Note: the PDK is modified. The flow below ran on IHP SG13G2 with a modified .lib file, in which the cells' delays, pin capacitances and power were randomly rescaled. The results are therefore not those of the original IHP SG13G2. The other PDK files (.lef, .gds, wire RC) are unchanged.

File: config.mk
export PLATFORM = ihp-sg13g2
export DESIGN_NAME = snake_step_ctrl
export DESIGN_NICKNAME = d
export VERILOG_FILES = /design/src/rtl/snake_pkg.sv /design/src/rtl/snake_body_ring.sv /design/src/rtl/snake_step_ctrl.sv
export SDC_FILE = /design/constraint.sdc
export NUM_CORES = 1
export LEC_CHECK = 0
export ABC_CLOCK_PERIOD_IN_PS = 4700
export BUFFER_PORTS_ARGS = -buffer_cell sg13g2_buf_2
export CAP_MARGIN = 10
export CORE_MARGIN = 24
export CORE_UTILIZATION = 51
export CTS_BUF_LIST = sg13g2_buf_16
export DETAILED_ROUTE_END_ITERATION = 6
export GPL_TIMING_DRIVEN = 0
export LIB_FILES = /design/modified/sg13g2_stdcell_typ_1p20V_25C.lib
export PLACE_DENSITY = 0.68
export SETUP_SLACK_MARGIN = 0.02
export SLEW_MARGIN = 15
export SYNTH_ARGS = -nofsm -noshare
export SYNTH_HDL_FRONTEND = slang
export SYNTH_SLANG_ARGS = --single-unit
File: constraint.sdc
create_clock -name CLK -period 4.7 [get_ports CLK]
set_input_delay 0.94 -clock CLK [delete_from_list [all_inputs] [get_ports CLK]]
set_output_delay 0.94 -clock CLK [all_outputs]
set_load 0.1 [all_outputs]
File: src/rtl/snake_pkg.sv
// Shared types and helpers for the snake step controller: direction codes, FSM states,
// pixel coordinates and the wrap-around move arithmetic.
package snake_pkg;

    typedef logic [2:0] coord_t;
    typedef logic [5:0] pix_idx_t;

    typedef enum logic [2:0] {
        DirHold  = 3'b000,
        DirRight = 3'b001,
        DirDown  = 3'b011,
        DirUp    = 3'b100,
        DirLeft  = 3'b110
    } dir_t;

    typedef enum logic [2:0] {
        StInit,
        StIdle,
        StScan,
        StCommit,
        StDraw,
        StClear,
        StOver
    } state_t;

    localparam pix_idx_t InitHead = 6'd10;

    // Unlisted codes collapse to hold.
    function automatic dir_t decode_dir(input logic [2:0] raw);
        case (raw)
            3'b100:  return DirUp;
            3'b001:  return DirRight;
            3'b110:  return DirLeft;
            3'b011:  return DirDown;
            default: return DirHold;
        endcase
    endfunction

    function automatic pix_idx_t next_pos(input pix_idx_t p, input dir_t d);
        coord_t c;
        coord_t r;
        c = p[5:3];
        r = p[2:0];
        case (d)
            DirUp:    r = r + 3'd1;
            DirDown:  r = r - 3'd1;
            DirRight: c = c + 3'd1;
            DirLeft:  c = c - 3'd1;
            default:  ;
        endcase
        return {c, r};
    endfunction

    function automatic logic is_reverse(input dir_t cur, input dir_t req);
        return ((cur == DirUp)    && (req == DirDown))  ||
               ((cur == DirDown)  && (req == DirUp))    ||
               ((cur == DirLeft)  && (req == DirRight)) ||
               ((cur == DirRight) && (req == DirLeft));
    endfunction

    // Initial body runs down column 1 from the head at row 2.
    function automatic pix_idx_t init_seg(input int unsigned k);
        return {3'd1, 3'(2 - k)};
    endfunction

endpackage

File: src/rtl/snake_body_ring.sv
// Circular body store: entry at hd_ptr is the head, offsets grow toward the tail.
// A push moves the head pointer back one slot, so no entry ever shifts.
module snake_body_ring
    import snake_pkg::*;
#(
    parameter int unsigned MaxLen  = 64,
    parameter int unsigned InitLen = 3,
    localparam int unsigned PtrW   = $clog2(MaxLen)
) (
    input  logic            clk_i,
    input  logic            rst_ni,
    input  logic            init_i,
    input  logic            push_i,
    input  pix_idx_t        push_data_i,
    input  logic [PtrW-1:0] rd_off_i,
    output pix_idx_t        rd_data_o,
    input  logic [PtrW-1:0] tail_off_i,
    output pix_idx_t        tail_data_o
);

    localparam logic [PtrW-1:0] PtrOne = 1;

    pix_idx_t        ring_q [MaxLen];
    pix_idx_t        ring_d [MaxLen];
    logic [PtrW-1:0] hd_ptr_q, hd_ptr_d;
    logic [PtrW-1:0] rd_idx, tail_idx;

    function automatic pix_idx_t init_val(input int unsigned k);
        return (k < InitLen) ? init_seg(k) : '0;
    endfunction

    always_comb begin
        ring_d   = ring_q;
        hd_ptr_d = hd_ptr_q;
        if (init_i) begin
            hd_ptr_d = '0;
            for (int unsigned k = 0; k < MaxLen; k++) begin
                ring_d[k] = init_val(k);
            end
        end else if (push_i) begin
            hd_ptr_d         = hd_ptr_q - PtrOne;
            ring_d[hd_ptr_d] = push_data_i;
        end
    end

    always_ff @(posedge clk_i or negedge rst_ni) begin
        if (!rst_ni) begin
            hd_ptr_q <= '0;
            for (int unsigned k = 0; k < MaxLen; k++) begin
                ring_q[k] <= init_val(k);
            end
        end else begin
            hd_ptr_q <= hd_ptr_d;
            ring_q   <= ring_d;
        end
    end

    assign rd_idx      = hd_ptr_q + rd_off_i;
    assign tail_idx    = hd_ptr_q + tail_off_i;
    assign rd_data_o   = ring_q[rd_idx];
    assign tail_data_o = ring_q[tail_idx];

endmodule

File: src/rtl/snake_step_ctrl.sv
// Per-tick snake move sequencer: scans the body for collisions, commits the new head
// into the ring and issues single-pixel framebuffer set/clear writes.
module snake_step_ctrl
    import snake_pkg::*;
#(
    parameter int unsigned MAX_LEN  = 64,
    parameter int unsigned INIT_LEN = 3
) (
    input  logic       CLK,
    input  logic       reset_n,
    input  logic       tick,
    input  logic [2:0] dir,
    input  logic       pause,
    input  logic       restart,
    input  logic [2:0] apple_c,
    input  logic [2:0] apple_r,
    output logic       fb_we,
    output logic [5:0] fb_addr,
    output logic       fb_val,
    output logic       apple_eaten,
    output logic [6:0] size,
    output logic [2:0] head_c,
    output logic [2:0] head_r,
    output logic       game_over,
    output logic       busy,
    output logic       tick_overrun
);

    localparam int unsigned PtrW     = $clog2(MAX_LEN);
    localparam logic [6:0]  InitSize = 7'(INIT_LEN);
    localparam logic [6:0]  MaxSize  = 7'(MAX_LEN);
    localparam logic [5:0]  InitLast = 6'(INIT_LEN - 1);

    state_t     state_q, state_d;
    dir_t       cur_dir_q, cur_dir_d;
    logic [5:0] cnt_q, cnt_d;
    logic       wipe_q, wipe_d;
    pix_idx_t   nxt_q, nxt_d;
    logic       grow_q, grow_d;
    logic       drop_tail_q, drop_tail_d;
    logic [6:0] scan_q, scan_d;
    pix_idx_t   tail_q, tail_d;
    logic [6:0] size_q, size_d;
    pix_idx_t   head_q, head_d;
    logic       game_over_q, game_over_d;
    logic       fb_we_q, fb_we_d;
    pix_idx_t   fb_addr_q, fb_addr_d;
    logic       fb_val_q, fb_val_d;
    logic       eaten_q, eaten_d;
    logic       busy_q, busy_d;
    logic       overrun_q, overrun_d;

    logic       ring_push;
    pix_idx_t   ring_rd, ring_tail;
    logic [6:0] last_idx;
    dir_t       dir_in, dir_sel;
    logic       hit;

    snake_body_ring #(
        .MaxLen  (MAX_LEN),
        .InitLen (INIT_LEN)
    ) u_ring (
        .clk_i       (CLK),
        .rst_ni      (reset_n),
        .init_i      (restart),
        .push_i      (ring_push),
        .push_data_i (nxt_q),
        .rd_off_i    (scan_q[PtrW-1:0]),
        .rd_data_o   (ring_rd),
        .tail_off_i  (last_idx[PtrW-1:0]),
        .tail_data_o (ring_tail)
    );

    always_comb begin
        state_d     = state_q;
        cur_dir_d   = cur_dir_q;
        cnt_d       = cnt_q;
        wipe_d      = wipe_q;
        nxt_d       = nxt_q;
        grow_d      = grow_q;
        drop_tail_d = drop_tail_q;
        scan_d      = scan_q;
        tail_d      = tail_q;
        size_d      = size_q;
        head_d      = head_q;
        game_over_d = game_over_q;
        fb_we_d     = 1'b0;
        fb_addr_d   = fb_addr_q;
        fb_val_d    = 1'b0;
        eaten_d     = 1'b0;
        overrun_d   = 1'b0;
        ring_push   = 1'b0;

        last_idx = size_q - 7'd1;
        dir_in   = decode_dir(dir);
        dir_sel  = ((dir_in != DirHold) && !is_reverse(cur_dir_q, dir_in)) ? dir_in : cur_dir_q;
        // The vacating tail cannot block the move unless the snake is growing.
        hit      = (grow_q || (scan_q != last_idx)) && (ring_rd == nxt_q);

        if (restart) begin
            state_d     = StInit;
            wipe_d      = 1'b1;
            cnt_d       = '0;
            size_d      = InitSize;
            head_d      = InitHead;
            cur_dir_d   = DirUp;
            game_over_d = 1'b0;
        end else begin
            case (state_q)
                StInit: begin
                    fb_we_d = 1'b1;
                    if (wipe_q) begin
                        fb_addr_d = cnt_q;
                        cnt_d     = cnt_q + 6'd1;
                        if (cnt_q == 6'd63) begin
                            wipe_d = 1'b0;
                        end
                    end else begin
                        fb_addr_d = init_seg(32'(cnt_q));
                        fb_val_d  = 1'b1;
                        if (cnt_q == InitLast) begin
                            cnt_d   = '0;
                            state_d = StIdle;
                        end else begin
                            cnt_d = cnt_q + 6'd1;
                        end
                    end
                end
                StIdle: begin
                    if (tick && !pause) begin
                        cur_dir_d = dir_sel;
                        nxt_d     = next_pos(head_q, dir_sel);
                        grow_d    = (next_pos(head_q, dir_sel) == {apple_c, apple_r});
                        scan_d    = '0;
                        state_d   = StScan;
                    end
                end
                StScan: begin
                    if (hit) begin
                        state_d     = StOver;
                        game_over_d = 1'b1;
                    end else if (scan_q == last_idx) begin
                        state_d = StCommit;
                    end else begin
                        scan_d = scan_q + 7'd1;
                    end
                end
                StCommit: begin
                    tail_d      = ring_tail;
                    ring_push   = 1'b1;
                    head_d      = nxt_q;
                    drop_tail_d = !grow_q || (size_q == MaxSize);
                    if (grow_q) begin
                        eaten_d = 1'b1;
                        if (size_q != MaxSize) begin
                            size_d = size_q + 7'd1;
                        end
                    end
                    state_d = StDraw;
                end
                StDraw: begin
                    fb_we_d   = 1'b1;
                    fb_addr_d = nxt_q;
                    fb_val_d  = 1'b1;
                    state_d   = drop_tail_q ? StClear : StIdle;
                end
                StClear: begin
                    // Chasing the tail: the freshly drawn head pixel must stay lit.
                    if (tail_q != nxt_q) begin
                        fb_we_d   = 1'b1;
                        fb_addr_d = tail_q;
                    end
                    state_d = StIdle;
                end
                StOver: ;
                default: state_d = StIdle;
            endcase

            if (tick && !pause && (state_q inside {StScan, StCommit, StDraw, StClear})) begin
                overrun_d = 1'b1;
            end
        end

        busy_d = !(state_d inside {StIdle, StOver});
    end

    always_ff @(posedge CLK or negedge reset_n) begin
        if (!reset_n) begin
            state_q     <= StInit;
            cur_dir_q   <= DirUp;
            cnt_q       <= '0;
            wipe_q      <= 1'b0;
            nxt_q       <= '0;
            grow_q      <= 1'b0;
            drop_tail_q <= 1'b0;
            scan_q      <= '0;
            tail_q      <= '0;
            size_q      <= InitSize;
            head_q      <= InitHead;
            game_over_q <= 1'b0;
            fb_we_q     <= 1'b0;
            fb_addr_q   <= '0;
            fb_val_q    <= 1'b0;
            eaten_q     <= 1'b0;
            busy_q      <= 1'b0;
            overrun_q   <= 1'b0;
        end else begin
            state_q     <= state_d;
            cur_dir_q   <= cur_dir_d;
            cnt_q       <= cnt_d;
            wipe_q      <= wipe_d;
            nxt_q       <= nxt_d;
            grow_q      <= grow_d;
            drop_tail_q <= drop_tail_d;
            scan_q      <= scan_d;
            tail_q      <= tail_d;
            size_q      <= size_d;
            head_q      <= head_d;
            game_over_q <= game_over_d;
            fb_we_q     <= fb_we_d;
            fb_addr_q   <= fb_addr_d;
            fb_val_q    <= fb_val_d;
            eaten_q     <= eaten_d;
            busy_q      <= busy_d;
            overrun_q   <= overrun_d;
        end
    end

    assign fb_we        = fb_we_q;
    assign fb_addr      = fb_addr_q;
    assign fb_val       = fb_val_q;
    assign apple_eaten  = eaten_q;
    assign size         = size_q;
    assign head_c       = head_q[5:3];
    assign head_r       = head_q[2:0];
    assign game_over    = game_over_q;
    assign busy         = busy_q;
    assign tick_overrun = overrun_q;

endmodule

File: ihp-sg13g2_excerpts/config.mk
# Some lines of ihp-sg13g2/config.mk
# A value set with ?= is a default, which the design's own settings replace.
export DONT_USE_CELLS += \
sg13g2_lgcp_1 \
sg13g2_sighold \
sg13g2_slgcp_1 \
sg13g2_dfrbp_2
export IO_PLACER_V ?= Metal2
export IO_PLACER_H ?= Metal3
export CORE_MARGIN ?= 17.5
export PLACE_DENSITY ?= 0.65
export MIN_ROUTING_LAYER    ?= Metal2
export MAX_ROUTING_LAYER    ?= Metal5
File: ihp-sg13g2_excerpts/tech.lef
# Some lines of ihp-sg13g2/lef/sg13g2_tech.lef
LAYER Metal2
  TYPE ROUTING ;
  DIRECTION VERTICAL ;
  PITCH 0.48 ;
  WIDTH 0.20 ;
END Metal2
LAYER Metal3
  TYPE ROUTING ;
  DIRECTION HORIZONTAL ;
  PITCH 0.42 ;
  WIDTH 0.20 ;
END Metal3
LAYER Metal4
  TYPE ROUTING ;
  DIRECTION VERTICAL ;
  PITCH 0.48 ;
  WIDTH 0.20 ;
END Metal4
LAYER Metal5
  TYPE ROUTING ;
  DIRECTION HORIZONTAL ;
  PITCH 0.42 ;
  WIDTH 0.20 ;
END Metal5
# Some lines of ihp-sg13g2/lef/sg13g2_stdcell.lef
SITE CoreSite
  CLASS CORE ;
  SIZE 0.48 BY 3.78 ;
END CoreSite
File: ihp-sg13g2_excerpts/setRC.tcl
# Some lines of ihp-sg13g2/setRC.tcl
# Resistance in kohm and capacitance in pF, per um of wire. Final timing uses extracted values instead.
set_layer_rc -layer Metal2 -resistance 2.53519E-03 -capacitance 1.69121E-04
set_layer_rc -layer Metal3 -resistance 1.54329E-03 -capacitance 1.82832E-04
set_layer_rc -layer Metal4 -resistance 6.31424E-04 -capacitance 1.66454E-04
set_layer_rc -layer Metal5 -resistance 6.84051E-04 -capacitance 8.57431E-05
set_wire_rc -signal -resistance 2.07259E-03 -capacitance 1.73072E-04
set_wire_rc -clock -resistance 2.48603E-03 -capacitance 1.44812E-04
File: ihp-sg13g2_excerpts/modified/cells.lib
/* modified .lib (not the original values) */
/* An excerpt, not the whole library; the values are the modified ones that the flow read. It holds,
   for a selection of cell families, the type with the most total area after synthesis of run 1. It
   also covers part of the worst setup path after layout of run 1. Delay tables are given for some
   arcs of that path, cut to the rows and columns near its slews and loads. Of an arc's conditions,
   only those that set its delay on the path are kept. The other tables are samples, cut to their
   first index points. Other cells, attributes and tables are omitted. */
/* /design/modified/sg13g2_stdcell_typ_1p20V_25C.lib (modified) */
library (sg13g2_stdcell_typ_1p20V_25C) {
  delay_model : table_lookup;
  capacitive_load_unit (1,pf);
  leakage_power_unit : "1pW";
  time_unit : "1ns";
  voltage_unit : "1V";
  nom_voltage : 1.2;
  power_lut_template (POWER_7x7ds1) {
    variable_1 : input_transition_time;
    variable_2 : total_output_net_capacitance;
  }
  lu_table_template (TIMING_DELAY_7x7ds1) {
    variable_1 : input_net_transition;
    variable_2 : total_output_net_capacitance;
  }
  power_lut_template (passive_POWER_7x1ds1) {
    variable_1 : input_transition_time;
  }
  cell (sg13g2_a21oi_1) {
    area : 9.072;
    cell_leakage_power : 84.713;
    pin (Y) {
      direction : "output";
      function : "!((A1*A2)+B1)";
    }
    pin (A1) {
      direction : "input";
      capacitance : 0.00355643;
      rise_capacitance : 0.00352339;
      fall_capacitance : 0.00358947;
    }
    pin (A2) {
      direction : "input";
      capacitance : 0.0035984;
      rise_capacitance : 0.00365307;
      fall_capacitance : 0.00354373;
    }
    pin (B1) {
      direction : "input";
      capacitance : 0.00339638;
      rise_capacitance : 0.00347958;
      fall_capacitance : 0.00331319;
    }
  }
  cell (sg13g2_a22oi_1) {
    area : 10.8486;
    pin (Y) {
      direction : "output";
      function : "!((A1*A2)+(B1*B2))";
      timing () {
        related_pin : "B1";
        timing_sense : negative_unate;
        timing_type : combinational;
        when : "(A1 * !A2)";
        cell_rise (TIMING_DELAY_7x7ds1) {
          index_1 ("0.0186, 0.0966");
          index_2 ("0.001, 0.0234");
          values ( \
            "0.0387683, 0.128714", \
            "0.0595636, 0.153154" \
          );
        }
      }
    }
    pin (A1) {
      direction : "input";
      capacitance : 0.00366226;
      rise_capacitance : 0.00363507;
      fall_capacitance : 0.00368945;
    }
    pin (A2) {
      direction : "input";
      capacitance : 0.00365291;
      rise_capacitance : 0.00371353;
      fall_capacitance : 0.00359231;
    }
    pin (B1) {
      direction : "input";
      capacitance : 0.00358469;
      rise_capacitance : 0.00374656;
      fall_capacitance : 0.00342283;
    }
    pin (B2) {
      direction : "input";
      capacitance : 0.00355816;
      rise_capacitance : 0.00363297;
      fall_capacitance : 0.00348336;
    }
  }
  cell (sg13g2_and2_1) {
    area : 9.072;
    cell_leakage_power : 183.021;
    pin (X) {
      direction : "output";
      function : "(A*B)";
      timing () {
        related_pin : "A";
        timing_sense : positive_unate;
        timing_type : combinational;
        cell_rise (TIMING_DELAY_7x7ds1) {
          index_1 ("0.0186, 0.0966");
          index_2 ("0.001, 0.0234, 0.039");
          values ( \
            "0.0623196, 0.126977, 0.168058", \
            "0.092578, 0.15815, 0.19916" \
          );
        }
      }
    }
    pin (A) {
      direction : "input";
      capacitance : 0.00264426;
      rise_capacitance : 0.00264614;
      fall_capacitance : 0.00264237;
    }
    pin (B) {
      direction : "input";
      capacitance : 0.00263756;
      rise_capacitance : 0.00269308;
      fall_capacitance : 0.00258205;
    }
  }
  cell (sg13g2_buf_1) {
    area : 7.2576;
    cell_leakage_power : 73.9124;
    pin (X) {
      direction : "output";
      function : "A";
      timing () {
        related_pin : "A";
        timing_sense : positive_unate;
        timing_type : combinational;
        cell_rise (TIMING_DELAY_7x7ds1) {
          index_1 ("0.0186, 0.0966, 0.174, 0.3294, 0.6408, 1.263");
          index_2 ("0.0234, 0.039, 0.0648, 0.108, 0.18");
          values ( \
            "0.111856, 0.154124, 0.223894, 0.34044, 0.534681", \
            "0.144751, 0.187089, 0.256749, 0.373473, 0.567621", \
            "0.165656, 0.207913, 0.277691, 0.394258, 0.5887", \
            "0.196623, 0.2388, 0.308263, 0.424694, 0.618947", \
            "0.241538, 0.283353, 0.352728, 0.468726, 0.662855", \
            "0.305717, 0.347457, 0.416277, 0.532433, 0.725553" \
          );
        }
      }
    }
    pin (A) {
      direction : "input";
      capacitance : 0.00212759;
      rise_capacitance : 0.00215517;
      fall_capacitance : 0.00210001;
    }
  }
  cell (sg13g2_buf_4) {
    area : 14.5152;
    pin (X) {
      direction : "output";
      function : "A";
      timing () {
        related_pin : "A";
        timing_sense : positive_unate;
        timing_type : combinational;
        cell_rise (TIMING_DELAY_7x7ds1) {
          index_1 ("0.0186, 0.0966, 0.174, 0.3294, 0.6408, 1.263");
          index_2 ("0.001, 0.0936");
          values ( \
            "0.0687368, 0.142078", \
            "0.109185, 0.183673", \
            "0.137807, 0.214694", \
            "0.180436, 0.262528", \
            "0.242886, 0.333308", \
            "0.333284, 0.439147" \
          );
        }
      }
    }
    pin (A) {
      direction : "input";
      capacitance : 0.00348002;
      rise_capacitance : 0.00362765;
      fall_capacitance : 0.0033324;
    }
  }
  cell (sg13g2_dfrbpq_1) {
    area : 48.9888;
    cell_leakage_power : 699.407;
    pin (Q) {
      direction : "output";
      function : "IQ";
      timing () {
        related_pin : "CLK";
        timing_sense : non_unate;
        timing_type : rising_edge;
        cell_rise (TIMING_DELAY_7x7ds1) {
          index_1 ("0.0186, 0.0966");
          index_2 ("0.001, 0.0234");
          values ( \
            "0.142244, 0.201616", \
            "0.176434, 0.236329" \
          );
        }
      }
    }
    pin (CLK) {
      direction : "input";
      capacitance : 0.00301895;
      rise_capacitance : 0.00323659;
      fall_capacitance : 0.00276504;
      internal_power () {
        rise_power (passive_POWER_7x1ds1) {
          index_1 ("0.0186, 0.0966");
          values ( \
            "0.0130352, 0.0125794" \
          );
        }
      }
    }
    pin (D) {
      direction : "input";
      capacitance : 0.00154739;
      rise_capacitance : 0.00153639;
      fall_capacitance : 0.00155839;
    }
    pin (RESET_B) {
      direction : "input";
      capacitance : 0.00554446;
      rise_capacitance : 0.00555528;
      fall_capacitance : 0.00553543;
    }
    ff (IQ,IQN) {
      clear : "RESET_B'";
      clocked_on : "CLK";
      next_state : "D";
    }
  }
  cell (sg13g2_inv_1) {
    area : 5.4432;
    cell_leakage_power : 59.223;
    pin (Y) {
      direction : "output";
      function : "!(A)";
      timing () {
        related_pin : "A";
        timing_sense : negative_unate;
        timing_type : combinational;
        cell_rise (TIMING_DELAY_7x7ds1) {
          index_1 ("0.0186, 0.0966, 0.174");
          index_2 ("0.001, 0.0234");
          values ( \
            "0.0178913, 0.0738603", \
            "0.0346551, 0.11082", \
            "0.0430296, 0.140096" \
          );
        }
      }
    }
    pin (A) {
      direction : "input";
      capacitance : 0.00346961;
      rise_capacitance : 0.00353223;
      fall_capacitance : 0.00340701;
    }
  }
  cell (sg13g2_mux4_1) {
    area : 38.1024;
    cell_leakage_power : 437.077;
    pin (X) {
      direction : "output";
      function : "(A0*(!S0*!S1))+(A1*(S0*!S1))+(A2*(!S0*S1))+(A3*(S0*S1))";
      timing () {
        related_pin : "S1";
        timing_sense : negative_unate;
        timing_type : combinational;
        when : "(A0 * !A2 * !S0)";
        cell_fall (TIMING_DELAY_7x7ds1) {
          index_1 ("0.3294, 0.6408, 1.263");
          index_2 ("0.001, 0.0234, 0.039");
          values ( \
            "0.119966, 0.168469, 0.192625", \
            "0.146357, 0.194762, 0.219104", \
            "0.181579, 0.230558, 0.255024" \
          );
        }
      }
      internal_power () {
        related_pin : "S1";
        rise_power (POWER_7x7ds1) {
          index_1 ("0.0186, 0.0966");
          index_2 ("0.001, 0.0234");
          values ( \
            "0.00862631, 0.00897338", \
            "0.00896665, 0.00938703" \
          );
        }
      }
    }
    pin (A0) {
      direction : "input";
      capacitance : 0.00361712;
      rise_capacitance : 0.00367364;
      fall_capacitance : 0.0035606;
    }
    pin (A1) {
      direction : "input";
      capacitance : 0.00358766;
      rise_capacitance : 0.00364072;
      fall_capacitance : 0.00353462;
    }
    pin (A2) {
      direction : "input";
      capacitance : 0.00361537;
      rise_capacitance : 0.00366964;
      fall_capacitance : 0.00356109;
    }
    pin (A3) {
      direction : "input";
      capacitance : 0.00369565;
      rise_capacitance : 0.00374841;
      fall_capacitance : 0.00364289;
    }
    pin (S0) {
      direction : "input";
      capacitance : 0.0107234;
      rise_capacitance : 0.0127799;
      fall_capacitance : 0.00866697;
    }
    pin (S1) {
      direction : "input";
      capacitance : 0.00652346;
      rise_capacitance : 0.00659529;
      fall_capacitance : 0.00645164;
    }
  }
  cell (sg13g2_nand2_1) {
    area : 7.2576;
    cell_leakage_power : 75.5584;
    pin (Y) {
      direction : "output";
      function : "!(A*B)";
      timing () {
        related_pin : "B";
        timing_sense : negative_unate;
        timing_type : combinational;
        cell_fall (TIMING_DELAY_7x7ds1) {
          index_1 ("0.0966, 0.174, 0.3294");
          index_2 ("0.001, 0.0234");
          values ( \
            "0.0393983, 0.10894", \
            "0.048821, 0.129597", \
            "0.0609398, 0.163407" \
          );
        }
      }
      internal_power () {
        related_pin : "B";
        rise_power (POWER_7x7ds1) {
          index_1 ("0.0186, 0.0966");
          index_2 ("0.001, 0.0234");
          values ( \
            "0.00247441, 0.00266157", \
            "0.0022809, 0.00248889" \
          );
        }
      }
    }
    pin (A) {
      direction : "input";
      capacitance : 0.00268391;
      rise_capacitance : 0.00272271;
      fall_capacitance : 0.00264512;
    }
    pin (B) {
      direction : "input";
      capacitance : 0.00276965;
      rise_capacitance : 0.00287931;
      fall_capacitance : 0.00265999;
    }
  }
  cell (sg13g2_nor2_1) {
    area : 7.2576;
    cell_leakage_power : 61.3634;
    pin (Y) {
      direction : "output";
      function : "!(A+B)";
      timing () {
        related_pin : "A";
        timing_sense : negative_unate;
        timing_type : combinational;
        cell_rise (TIMING_DELAY_7x7ds1) {
          index_1 ("0.0186, 0.0966");
          index_2 ("0.001, 0.0234");
          values ( \
            "0.0373336, 0.153896", \
            "0.0583934, 0.181596" \
          );
        }
      }
    }
    pin (A) {
      direction : "input";
      capacitance : 0.00291905;
      rise_capacitance : 0.00289169;
      fall_capacitance : 0.00294641;
    }
    pin (B) {
      direction : "input";
      capacitance : 0.0028023;
      rise_capacitance : 0.00287306;
      fall_capacitance : 0.00273153;
    }
  }
  cell (sg13g2_o21ai_1) {
    area : 9.072;
    cell_leakage_power : 151.968;
    pin (Y) {
      direction : "output";
      function : "!((A1+A2)*B1)";
      timing () {
        related_pin : "A1";
        timing_sense : negative_unate;
        timing_type : combinational;
        cell_rise (TIMING_DELAY_7x7ds1) {
          index_1 ("0.0186, 0.0966, 0.174");
          index_2 ("0.001, 0.0234");
          values ( \
            "0.0528048, 0.176665", \
            "0.0753252, 0.202265", \
            "0.0899684, 0.224174" \
          );
        }
      }
    }
    pin (A1) {
      direction : "input";
      capacitance : 0.00475389;
      rise_capacitance : 0.00488449;
      fall_capacitance : 0.00462328;
    }
    pin (A2) {
      direction : "input";
      capacitance : 0.00471025;
      rise_capacitance : 0.00497383;
      fall_capacitance : 0.00444666;
    }
    pin (B1) {
      direction : "input";
      capacitance : 0.00452558;
      rise_capacitance : 0.00465246;
      fall_capacitance : 0.00439869;
    }
  }
  cell (sg13g2_or2_1) {
    area : 9.072;
    cell_leakage_power : 83.8734;
    pin (X) {
      direction : "output";
      function : "(A+B)";
      timing () {
        related_pin : "A";
        timing_sense : positive_unate;
        timing_type : combinational;
        cell_rise (TIMING_DELAY_7x7ds1) {
          index_1 ("0.0186, 0.0966, 0.174");
          index_2 ("0.001, 0.0234, 0.039");
          values ( \
            "0.0428387, 0.0929792, 0.125988", \
            "0.0710831, 0.121621, 0.154671", \
            "0.0892977, 0.140497, 0.173515" \
          );
        }
      }
    }
    pin (A) {
      direction : "input";
      capacitance : 0.00259219;
      rise_capacitance : 0.00258227;
      fall_capacitance : 0.0026021;
    }
    pin (B) {
      direction : "input";
      capacitance : 0.00241198;
      rise_capacitance : 0.00246641;
      fall_capacitance : 0.00235753;
    }
  }
  cell (sg13g2_xnor2_1) {
    area : 14.5152;
    cell_leakage_power : 192.819;
    pin (Y) {
      direction : "output";
      function : "!(A^B)";
    }
    pin (A) {
      direction : "input";
      capacitance : 0.00713967;
      rise_capacitance : 0.00718182;
      fall_capacitance : 0.00709752;
    }
    pin (B) {
      direction : "input";
      capacitance : 0.00646215;
      rise_capacitance : 0.0064892;
      fall_capacitance : 0.0064351;
    }
  }
  cell (sg13g2_xor2_1) {
    area : 14.5152;
    pin (X) {
      direction : "output";
      function : "(A^B)";
      timing () {
        related_pin : "B";
        timing_sense : positive_unate;
        timing_type : combinational;
        when : "!A";
        cell_rise (TIMING_DELAY_7x7ds1) {
          index_1 ("0.174, 0.3294, 0.6408");
          index_2 ("0.001, 0.0234, 0.039");
          values ( \
            "0.130017, 0.263368, 0.354772", \
            "0.162082, 0.29576, 0.387383", \
            "0.207195, 0.343516, 0.435501" \
          );
        }
      }
    }
    pin (A) {
      direction : "input";
      capacitance : 0.00729649;
      rise_capacitance : 0.00738334;
      fall_capacitance : 0.00720964;
    }
    pin (B) {
      direction : "input";
      capacitance : 0.00652222;
      rise_capacitance : 0.0066253;
      fall_capacitance : 0.00641915;
    }
  }
}
Results with the modified .lib:
======== Word-level counts from Yosys, hierarchy flattened ========
Cells that the tools add are included.
word-level totals
  bits in registers ....................... 449
  input port bits ......................... 14
operators by class
  $add $sub $neg .......................... 12
  equal/unequal tests ..................... 37
  bitwise gates (word level) .............. 4
  multiplexer cells ....................... 71
  reduce and logical (&&, ||, !) cells .... 41
  magnitude comparators ................... 4
operators with widths
  operator                                                          number
  384-bit 2-to-1 mux                                                2
  384-bit bitwise mux                                               1
  6-bit 2-to-1 mux                                                  15
  6-bit binary-select mux with 6-bit select                         2
  3-bit 2-to-1 mux                                                  17
  7-bit 2-to-1 mux                                                  7
  6-bit demux with 6-bit select                                     1
  3-bit == test (second input constant)                             12
  2-bit nonzero test                                                11
  7-bit >= comparator (second input constant)                       3
  6-bit NOT with 7-bit output                                       3
  3-bit by 1-bit == test with 1-bit output (second input constant)  6
  3-bit by 2-bit == test with 1-bit output (second input constant)  6
  1-bit 2-to-1 mux                                                  18
  3-bit one-hot mux with 6 select lines                             1
  6-bit one-hot mux with 3 select lines                             1
  7-bit by 1-bit adder with 7-bit output (second input constant)    2
  7-bit one-hot mux with 2 select lines                             1
  6-bit adder                                                       2
  6-bit == test                                                     2
  3-bit one-hot mux with 2 select lines                             2
  3-bit one-hot mux with 4 select lines                             1
  1-bit logical AND                                                 9
  3-bit AND reduction                                               3
  25 further kinds                                                  41

======== Longest topological paths before layout ========
Gate-level depths: netlist of run 1.
  depth after elaboration ................. 16
  gate-level depth with buffers ........... 20
  depth with buffers taken out ............ 13

======== By module ========
Synthesis of run 1 repeated with hierarchy kept, for this count alone.
second synthesis, totals
  cells, all modules ...................... 2829
  area, all modules ....................... 50799.2 um^2
by module, submodules not included
  module           cells each  sequential area each (um^2)  instances  area each (um^2)
  snake_body_ring  2280        19105.6                      1          42759.8
  snake_step_ctrl  549         2890.3                       1          8039.4

======== Worst setup path after synthesis of run 1 ========
No wires, ideal clock.
  path kind ............................... input to register
  start point ............................. input port dir[0]
  end point ............................... register grow_q
  slack ................................... 2.446 ns
  buffers on the path ..................... 3
  arrival ................................. 2.138 ns
  stages on the path ...................... 15
  cell sequence ........................... buf_2 > nor2b_1 > buf_1 > a21oi_1 > nand2_1 > a221oi_1 > buf_1 > inv_1 > nor3_1 > nor2b_1 > xnor2_1 > xnor2_1 > nor4_1 > nand3_1 > o21ai_1
between the ends
  word-level cells in the longest chain between the ends .. 16
  elaborated cells between the ends (all ways) .. 33
  those cells by class .................... eq/ne (13); mux (10); reduce/logical (10)
RTL lines
  what                                                                       RTL line                          source
  start: declaration                                                         snake_step_ctrl.sv:12             input logic [2:0] dir,
  3-bit by 2-bit == test with 1-bit output, or another cell as far along     snake_pkg.sv:30                   case (raw)
  3-bit one-hot mux with 4 select lines *                                    snake_pkg.sv:30
  3-bit by 2-bit == test with 1-bit output or 3-bit == test (tied branches)  snake_pkg.sv:55, snake_pkg.sv:56
  1-bit logical AND, on equally long branches                                snake_pkg.sv:55, snake_pkg.sv:56
  1-bit logical OR                                                           snake_pkg.sv:55                   return ((cur == DirUp) && (req == DirDown)) ||
  1-bit logical OR                                                           snake_pkg.sv:56                   ((cur == DirDown) && (req == DirUp)) ||
  1-bit logical OR                                                           snake_pkg.sv:57                   ((cur == DirLeft) && (req == DirRight)) ||
  1-bit zero test                                                            snake_step_ctrl.sv:96             dir_sel = ((dir_in != DirHold) && !is_reverse(cur_dir_q, dir_in)) ? dir_in : cur_dir_q;
  1-bit logical AND                                                          snake_step_ctrl.sv:96
  3-bit 2-to-1 mux *                                                         snake_step_ctrl.sv:96
  3-bit by 2-bit == test with 1-bit output, or another cell as far along     snake_pkg.sv:44                   case (d)
  3-bit one-hot mux with 2 select lines                                      snake_pkg.sv:44
  3-bit 2-to-1 mux                                                           snake_step_ctrl.sv:130            if (tick && !pause) begin
  3-bit 2-to-1 mux                                                           snake_step_ctrl.sv:109            case (state_q)
  3-bit 2-to-1 mux                                                           snake_step_ctrl.sv:100            if (restart) begin
  6-bit == test *                                                            snake_step_ctrl.sv:133            grow_d = (next_pos(head_q, dir_sel) == {apple_c, apple_r});
  end signal: assignment                                                     snake_step_ctrl.sv:213            grow_q <= grow_d;
  end: declaration                                                           snake_step_ctrl.sv:39             logic grow_q, grow_d;
Mark *: on every way between the ends. The rest lies on a longest branch, timed or not. The select of a mux whose other input is x is not followed.
A chain may end at the register's enable or synchronous reset.

======== Worst setup path in the final report of run 1 ========
  start point ............................. register u_ring.hd_ptr_q[0]
  end point ............................... register tail_q[2]
between the ends
  word-level cells in the longest chain between the ends .. 5
RTL lines
  what                                                 RTL line                source
  start: declaration                                   snake_body_ring.sv:25   logic [PtrW-1:0] hd_ptr_q, hd_ptr_d;
  start signal: assignment                             snake_body_ring.sv:53   hd_ptr_q <= hd_ptr_d;
  6-bit adder                                          snake_body_ring.sv:59   assign tail_idx = hd_ptr_q + tail_off_i;
  6-bit NOT with 7-bit output (implied by the code)    snake_body_ring.sv:61   assign tail_data_o = ring_q[tail_idx];
  6-bit binary-select mux with 6-bit select            snake_body_ring.sv:61
  6-bit 2-to-1 mux (implied by the code) (2 in a row)  snake_body_ring.sv:61
  end signal: assignment                               snake_step_ctrl.sv:216  tail_q <= tail_d;
  end: declaration                                     snake_step_ctrl.sv:42   pix_idx_t tail_q, tail_d;
Every way passes these cells. The select of a mux whose other input is x is not followed.

======== The excerpt's cells in the synthesized netlist of run 1 ========
cells by type
  library cell      number  area (um^2)
  dfrbpq_1          449     21996.0
  mux4_1            245     9335.1
  nand2_1           628     4557.8
  a21oi_1           412     3737.7
  buf_1             427     3099.0
  o21ai_1           192     1741.8
  nor2_1            126     914.5
  xnor2_1           45      653.2
  and2_1            63      571.5
  buf_4             28      406.4
  xor2_1            25      362.9
  a22oi_1           29      314.6
  inv_1             38      206.8
  or2_1             9       81.6
  other types (22)  492     6257.9
  all cells         3208    54236.8

======== Cell delays on the worst setup path of the routed design of run 1 ========
Loads are pin plus wire capacitance. Wire resistance can move a delay away from a plain table lookup.
start of the path
  path kind ............................... register to register
  launch clock arrival .................... 0.3169 ns
arc by arc
  library cell  arc     edge in and out  wire delay to the input (ns)  input transition (ns)  fanout  output load (pF)  cell delay (ns)  arrival at the output (ns)
  dfrbpq_1      CLK->Q  rise->rise       0.0000                        0.0233                 2       0.0207            0.1965           0.5135
  buf_16        A->X    rise->rise       0.0002                        0.0832                 3       0.0365            0.0912           0.6049
  buf_4         A->X    rise->rise       0.0017                        0.0249                 3       0.0293            0.0943           0.7008
  buf_1         A->X    rise->rise       0.0001                        0.0432                 8       0.1164            0.3702           1.0712
  buf_4         A->X    rise->rise       0.0007                        0.4609                 3       0.0222            0.2263           1.2982
  buf_1         A->X    rise->rise       0.0001                        0.0550                 8       0.0718            0.2564           1.5547
  buf_4         A->X    rise->rise       0.0008                        0.2870                 3       0.0247            0.1893           1.7448
  buf_1         A->X    rise->rise       0.0004                        0.0499                 8       0.0921            0.3066           2.0518
  xor2_1        B->X    rise->rise       0.0089                        0.3653                 1       0.0045            0.1880           2.2486
  buf_2         A->X    rise->rise       0.0000                        0.0920                 6       0.0693            0.1874           2.4360
  buf_2         A->X    rise->rise       0.0011                        0.1430                 3       0.0413            0.1655           2.6026
  buf_1         A->X    rise->rise       0.0001                        0.0919                 8       0.0925            0.3285           2.9313
  buf_1         A->X    rise->rise       0.0021                        0.3677                 3       0.0364            0.2363           3.1696
  buf_1         A->X    rise->rise       0.0015                        0.1505                 8       0.1444            0.4763           3.6474
  mux4_1        S1->X   rise->fall       0.0193                        0.5688                 1       0.0186            0.1781           3.8448
  mux4_1        A0->X   fall->fall       0.0005                        0.0638                 1       0.0209            0.1539           3.9992
  mux2_1        A0->X   fall->fall       0.0010                        0.0697                 1       0.0050            0.0814           4.0815
  a22oi_1       B1->Y   fall->rise       0.0000                        0.0252                 1       0.0210            0.1208           4.2024
  nand2_1       B->Y    rise->fall       0.0006                        0.1400                 1       0.0032            0.0520           4.2550
at the end point
  arrival ................................. 4.2551 ns
  data required time ...................... 4.9093 ns
  slack ................................... 0.6542 ns

Results with the modified .lib:
==> results.py, run 1 <==
metrics = {
    "clocking": {
        "clock-root-buffer": "buf_16",
        "cts_max_level": 4,
        "clk_latency_ps": 330,
        "clock_tree.buffer_depth": 3,
        "clock-sinks": 449,
        "cts_tree": "done",
        "clkTransAtPathRegs_ps": 30,
        "cts_buffers": 74,
        "cts_setup_buffers": 0,
        "cts_hold_buf": 0,
        "cts-resized-gates": 0,
    },
    "synthesis": {
        "yosys.area_share.simple_pct": 15.9,
        "yosys.area.top_type_share_pct": 40.6,
        "muxShareOfSynthArea_pct": 21.7,
        "yosysUniqueCellTypes": 36,
        "synth_compound_area_share_pct": 11.4,
        "yosys-top-cells-area": "dfrbpq_1 (41%), mux4_1 (17%), nand2_1 (8.4%)",
        "yosysWarnings": 1,
        "avgSynthCellArea_um2": 16.9,
        "ys.flop_type": "dfrbpq_1",
        "ys_seq_area_share_pct": 40.6,
        "syn_area_mm2": 0.0542,
        "synth_comb_area_leader": "multiplexers",
        "synth_nets": 3222,
        "ys_ff_latch": 449,
        "synth_top_area_cell": "dfrbpq_1",
        "synthXorXnorAreaFrac_pct": 1.87,
        "synth_cells": 3208,
    },
    "timing": {
        "fin_crit_sh_pct": 86.1,
        "drv_fanout": 1,
        "rsz0062_at_grt": "no",
        "drv_slew": 0,
        "max_freq_mhz": 247,
        "period_minus_slack_ps": 4050,
        "finalSetupViolCount": 0,
        "slew_headroom_pct": 71.3,
        "hold_viol_final": 0,
        "finClkSkew_ps": 11.9,
        "worst_slew_pin_slew_ps": 719,
    },
    "global_route": {
        "grt_pass1_wl_um": 249000,
        "antenna_found_initial": 0,
        "grt_pass1_vias": 27500,
        "overflow": 0,
        "grt_start_max_net_pins": 17,
        "grtUsageTotal_pct": 16.6,
    },
    "critical_path": {
        "r2r_end": "tail_q[2]$_DFFE_PN0P_",
        "worst-setup-path-type": "reg2reg",
        "crit_start": "u_ring.hd_ptr_q[0]$_DFFE_PN0P_",
        "cp_data_arrival_time_ps": 4260,
        "path_cells": "buf_16 > buf_4 > buf_1 > buf_4 > buf_1 > buf_4 > buf_1 > xor2_1 > buf_2 > buf_2 > buf_1 > buf_1 > buf_1 > mux4_1 > mux4_1 > mux2_1 > a22oi_1 > nand2_1",
        "r2r_setup_slack_ps": 650,
        "max_stage_delay_ps": 480,
        "critPathTopFamily": "buffers and inverters",
        "endpoint": "tail_q[2]$_DFFE_PN0P_",
        "cp-end-kind": "register",
        "cp.depth": 18,
        "reg2reg_from": "u_ring.hd_ptr_q[0]$_DFFE_PN0P_",
        "crit_fanout": 8,
        "critPathBufInv": 12,
        "critPathLaunchType": "register",
        "crit_top_cell": "buf_1",
        "cp_slowest_cell": "buf_1",
        "crit_required_ps": 4910,
        "rr_worst_depth": 18,
    },
    "die": {
        "die-height_um": 374,
        "fp.dieW_um": 374,
        "nWellTaps": 0,
        "initial_core_util_pct": 51.8,
        "io_pins": 39,
        "coreArea_mm2": 0.105,
        "dieArea_mm2": 0.140,
        "fp-row-count": 85,
    },
    "status": {
        "status": "finished, violations left",
        "violations": "fanout limit",
    },
    "pwr": {
        "power_mw": 11.7,
        "vdd_drop_max_mv": 7.19,
        "p_leak_nw": 3110,
        "p_per_area_mw_per_mm2": 194,
    },
    "job": {
        "drv_cap": 0,
    },
    "routing": {
        "num_vias": 29500,
        "wl_um": 181000,
        "drc": 0,
        "drtAntennaViolNets": 0,
        "routedWlPerCell_um": 49.7,
        "avgViaCountPerCell": 8.08,
        "drt_iter0_markers": 3455,
        "drt-pass1-iter-count": 6,
    },
    "finish": {
        "final_core_util_pct": 57.9,
        "antennaDiodeCount": 0,
        "nNetsFinal": 3655,
        "syn2layout_area_growth_pct": 11.8,
        "drive_gt1_share_pct": 6.06,
    },
    "place": {
        "hpwl_um": 145000,
        "place_congestion": 0.624,
        "port_buffers": 34,
    },
    "hold_path": {
        "hold_path_class": "reg2reg",
    },
}
final cells by class:
class                           count  area (um^2)
Buffer                            525         4430
Timing Repair Buffer              357         2650
Clock inverter                      1         5.44
Sequential cell                   449        22000
Fill cell                        5438        44100
Inverter                           39          214
Clock buffer                       82         3720
Multi-Input combinational cell   2195        27600
sequential cells by signal (all words and copies together) (netlist names), 3 cells and up:
name,count
size,7
state_q,3
head_q,6
cur_dir_q,3
cnt_q,6
fb_addr,6
scan_q,7
nxt_q,6
u_ring.hd_ptr_q,6
tail_q,6
u_ring.ring_q,384
cell usage after synthesis, types with 9 or more instances:
library cell	instances
nand2_1	628
dfrbpq_1	449
buf_1	427
a21oi_1	412
mux4_1	245
o21ai_1	192
mux2_1	134
nand3_1	131
nor2_1	126
and2_1	63
buf_2	53
xnor2_1	45
inv_1	38
nor3_1	33
a22oi_1	29
buf_4	28
nand2b_1	25
xor2_1	25
nor2b_1	22
a221oi_1	18
buf_8	15
a21o_1	10
and3_1	9
nand4_1	9
or2_1	9
metal layers:
layer   wire [um]  global-route usage [%]
Metal2      70100                    35.4
Metal3      78300                    26.3
Metal4      27000                    4.58
Metal5       6020                    1.35
where the power goes:
part	internal, mW	switching, mW
sequential	6.13	0.00772
combinational	0.774	0.739
clock	2.79	1.29
tightest hold or removal path, delay by kind of cell (launching register included):
family / cells / cell delay (ps)
AOI/OAI and AO/OA: 1 / 30
DFF: 1 / 160
buffers and inverters: 1 / 30
metrics by stage:
stage               area [um^2]  hold slack (ps)  TNS, ps  cells  setup WS (ps)
finish                    60600              247        0   3648            654
global placement          54500              244  -870530   3242          -2250
CTS                       60600              250        0   3648            681
floorplan                 54200              231        0   3208           2450
global route              60600              263        0   3648            555
detailed placement        56900              244        0   3565            718
layout by cell type, fill, tap and decap left out:
cell type  instances
a21o_1            10
a21oi_1          412
a21oi_2            1
a221oi_1          18
a22oi_1           29
and2_1            63
and3_1             9
and4_1             3
buf_1            750
buf_16            84
buf_2             87
buf_4             28
buf_8             15
dfrbpq_1         449
inv_1             39
inv_2              1
mux2_1           134
mux4_1           245
nand2_1          628
nand2b_1          25
nand3_1          131
nand3b_1           7
nand4_1            9
nor2_1           126
nor2_2             3
nor2b_1           22
nor2b_2            1
nor3_1            33
nor3_2             1
nor4_1             7
o21ai_1          192
or2_1              9
or3_1              4
or4_1              3
xnor2_1           45
xor2_1            25
cells by family after synthesis:
family,after synthesis
AO/OA/AOI/OAI,662
flip-flops,449
AND/OR/NAND/NOR,1084
XOR/XNOR,70
multiplexers,379
buffers and inverters,564
worst min-delay path by stage:
stage | from | to | slack, ps | cells past startpoint
final | game_over$_DFFE_PN0P_ | game_over$_DFFE_PN0P_ | 250 | 2
after global routing | fb_addr[5]$_DFFE_PN0P_ | fb_addr[5]$_DFFE_PN0P_ | 260 | 1
after CTS | u_ring.ring_q[363]$_DFFE_PN0P_ | u_ring.ring_q[363]$_DFFE_PN0P_ | 250 | 2
after detailed placement | u_ring.ring_q[363]$_DFFE_PN0P_ | u_ring.ring_q[363]$_DFFE_PN0P_ | 240 | 2
after global placement | u_ring.ring_q[363]$_DFFE_PN0P_ | u_ring.ring_q[363]$_DFFE_PN0P_ | 240 | 2
after floorplan | u_ring.ring_q[363]$_DFFE_PN0P_ | u_ring.ring_q[363]$_DFFE_PN0P_ | 230 | 2
No activity file was read; power rests on OpenSTA's default activity.
==> inputs of run 2 (changes only) <==
Settings changed: BUFFER_PORTS_ARGS -buffer_cell sg13g2_buf_2 to not set, CORE_ASPECT_RATIO set to 1.75, DONT_BUFFER_PORTS set to 1.
Results with the modified .lib:
==> results.py, run 2 (synthesized netlist as in run 1, its figures left out) <==
metrics = {
    "clocking": {
        "clock-root-buffer": "buf_16",
        "cts_max_level": 4,
        "cts_setup_buffers": 0,
        "cts_hold_buf": 0,
        "cts_buffers": 74,
        "clk_latency_ps": 320,
        "clock-sinks": 449,
        "cts-resized-gates": 0,
        "cts_tree": "done",
        "clock_tree.buffer_depth": 3,
        "clkTransAtPathRegs_ps": 20,
    },
    "routing": {
        "drt_iter0_markers": 4071,
        "num_vias": 30300,
        "wl_um": 192000,
        "drtAntennaViolNets": 0,
        "routedWlPerCell_um": 53.4,
        "avgViaCountPerCell": 8.41,
        "drt-pass1-iter-count": 7,
        "drc": 0,
    },
    "pwr": {
        "p_per_area_mw_per_mm2": 195,
        "p_int_mw": 9.69,
        "switchingPower_mw": 2.08,
        "power_frac_comb_pct": 12.9,
        "sequentialPowerShare_pct": 52.2,
        "p_leak_nw": 3150,
        "pwr-share-clk_pct": 34.8,
        "vdd_drop_max_mv": 4.19,
        "switching_share_pct": 17.7,
    },
    "timing": {
        "drv_fanout": 1,
        "worst_slew_pin_slew_ps": 746,
        "finalSetupViolCount": 0,
        "max_freq_mhz": 231,
        "rsz0062_at_grt": "no",
        "fin_crit_sh_pct": 92.0,
        "slew_headroom_pct": 70.2,
        "hold_viol_final": 0,
        "period_minus_slack_ps": 4320,
        "finClkSkew_ps": 13.2,
        "drv_slew": 0,
        "setup_tns_ps": 0,
        "whs_ps": 255,
    },
    "die": {
        "fp.dieW_um": 295,
        "dieArea_mm2": 0.141,
        "coreArea_mm2": 0.105,
        "fp-row-count": 113,
        "initial_core_util_pct": 51.6,
        "die-height_um": 479,
        "nWellTaps": 0,
        "io_pins": 39,
    },
    "critical_path": {
        "r2r_setup_slack_ps": 380,
        "crit_fanout": 8,
        "worst-setup-path-type": "reg2reg",
        "cp-end-kind": "register",
        "critPathLaunchType": "register",
        "crit_required_ps": 4910,
        "cp_data_arrival_time_ps": 4530,
    },
    "finish": {
        "final_core_util_pct": 57.2,
        "syn2layout_area_growth_pct": 11.0,
        "nNetsFinal": 3605,
        "drive_gt1_share_pct": 5.23,
        "stdcell_area_mm2": 0.0602,
        "layout_common_cells": "buf_1 (733), nand2_1 (628), dfrbpq_1 (449)",
        "largest_register_ffs": 384,
        "top_register": "u_ring.ring_q",
        "final_common_cell": "buf_1",
    },
    "place": {
        "port_buffers": 0,
        "place_congestion": 0.671,
        "hpwl_um": 153000,
        "dpl_cell_area_mm2": 0.0560,
    },
    "global_route": {
        "grt_start_max_net_pins": 349,
        "overflow": 0,
        "grt_pass1_wl_um": 257000,
        "grtUsageTotal_pct": 17.3,
        "antenna_found_initial": 1,
        "grt_pass1_vias": 26800,
    },
    "hold_path": {
        "hold_path_class": "reg2reg",
    },
    "job": {
        "drv_cap": 0,
    },
    "status": {
        "violations": "fanout limit",
        "status": "finished, violations left",
    },
}
[run 2: changes by cell type in the layout (fill, tap and decap cells not counted)]
cell	change
buf_2	-34
buf_1	-17
antennanp	+1
buf_8	+1
[run 2: per-stage QoR]
step	total power, mW	std cells	setup slack [ps]
floorplan	7.19	3208	2450
global placement	7.51	3208	1880
detailed placement	7.66	3454	648
CTS	11.7	3537	598
global route	11.9	3598	389
finish	11.8	3599	376
[run 2: power groups by stage]
stage	Combinational, mW	Sequential, mW	Clock, mW
6_report	1.52	6.15	4.10
5_1_grt	1.53	6.15	4.20
4_1_cts	1.46	6.16	4.06
3_5_place_dp	1.45	6.21	0
3_3_place_gp	1.29	6.22	0
2_1_floorplan	0.992	6.20	0
[run 2: routing by layer]
metal	routed length, um	global-route usage, %
Metal3	63600	20.1
Metal2	76500	40.1
Metal4	50600	12.0
Metal5	1370	0
[run 2: layout make-up]
class                           count  area, um^2
Clock inverter                      1        5.44
Fill cell                        5494       45000
Buffer                            525        4430
Inverter                           39         214
Sequential cell                   449       22000
Timing Repair Buffer              307        2240
Clock buffer                       82        3720
Multi-Input combinational cell   2195       27600
Antenna cell                        1        5.44
[run 2: path summary, 6_finish.rpt]
path	start	to	cells past startpoint
worst max-delay path	u_ring.hd_ptr_q[0]$_DFFE_PN0P_	tail_q[5]$_DFFE_PN0P_	19
worst min-delay path	u_ring.ring_q[363]$_DFFE_PN0P_	u_ring.ring_q[363]$_DFFE_PN0P_	2
worst max register to register	u_ring.hd_ptr_q[0]$_DFFE_PN0P_	tail_q[5]$_DFFE_PN0P_	19
worst min register to register	u_ring.ring_q[363]$_DFFE_PN0P_	u_ring.ring_q[363]$_DFFE_PN0P_	2
max in group asynchronous	reset_n	busy$_DFF_PN0_	6
min in group asynchronous	reset_n	u_ring.ring_q[74]$_DFFE_PN0P_	0
[run 2: critical path, cell delays in order (launching register included)]
cell and delay, ps:
dfrbpq_1 200, buf_16 90, buf_1 210, buf_4 180, buf_1 330, buf_4 230, buf_1 320, buf_4 240
buf_1 250, xor2_1 170, buf_2 140, buf_2 170, buf_1 280, buf_1 320, buf_1 510, mux4_1 190
mux4_1 170, mux2_1 90, a22oi_1 70, nand2_1 40
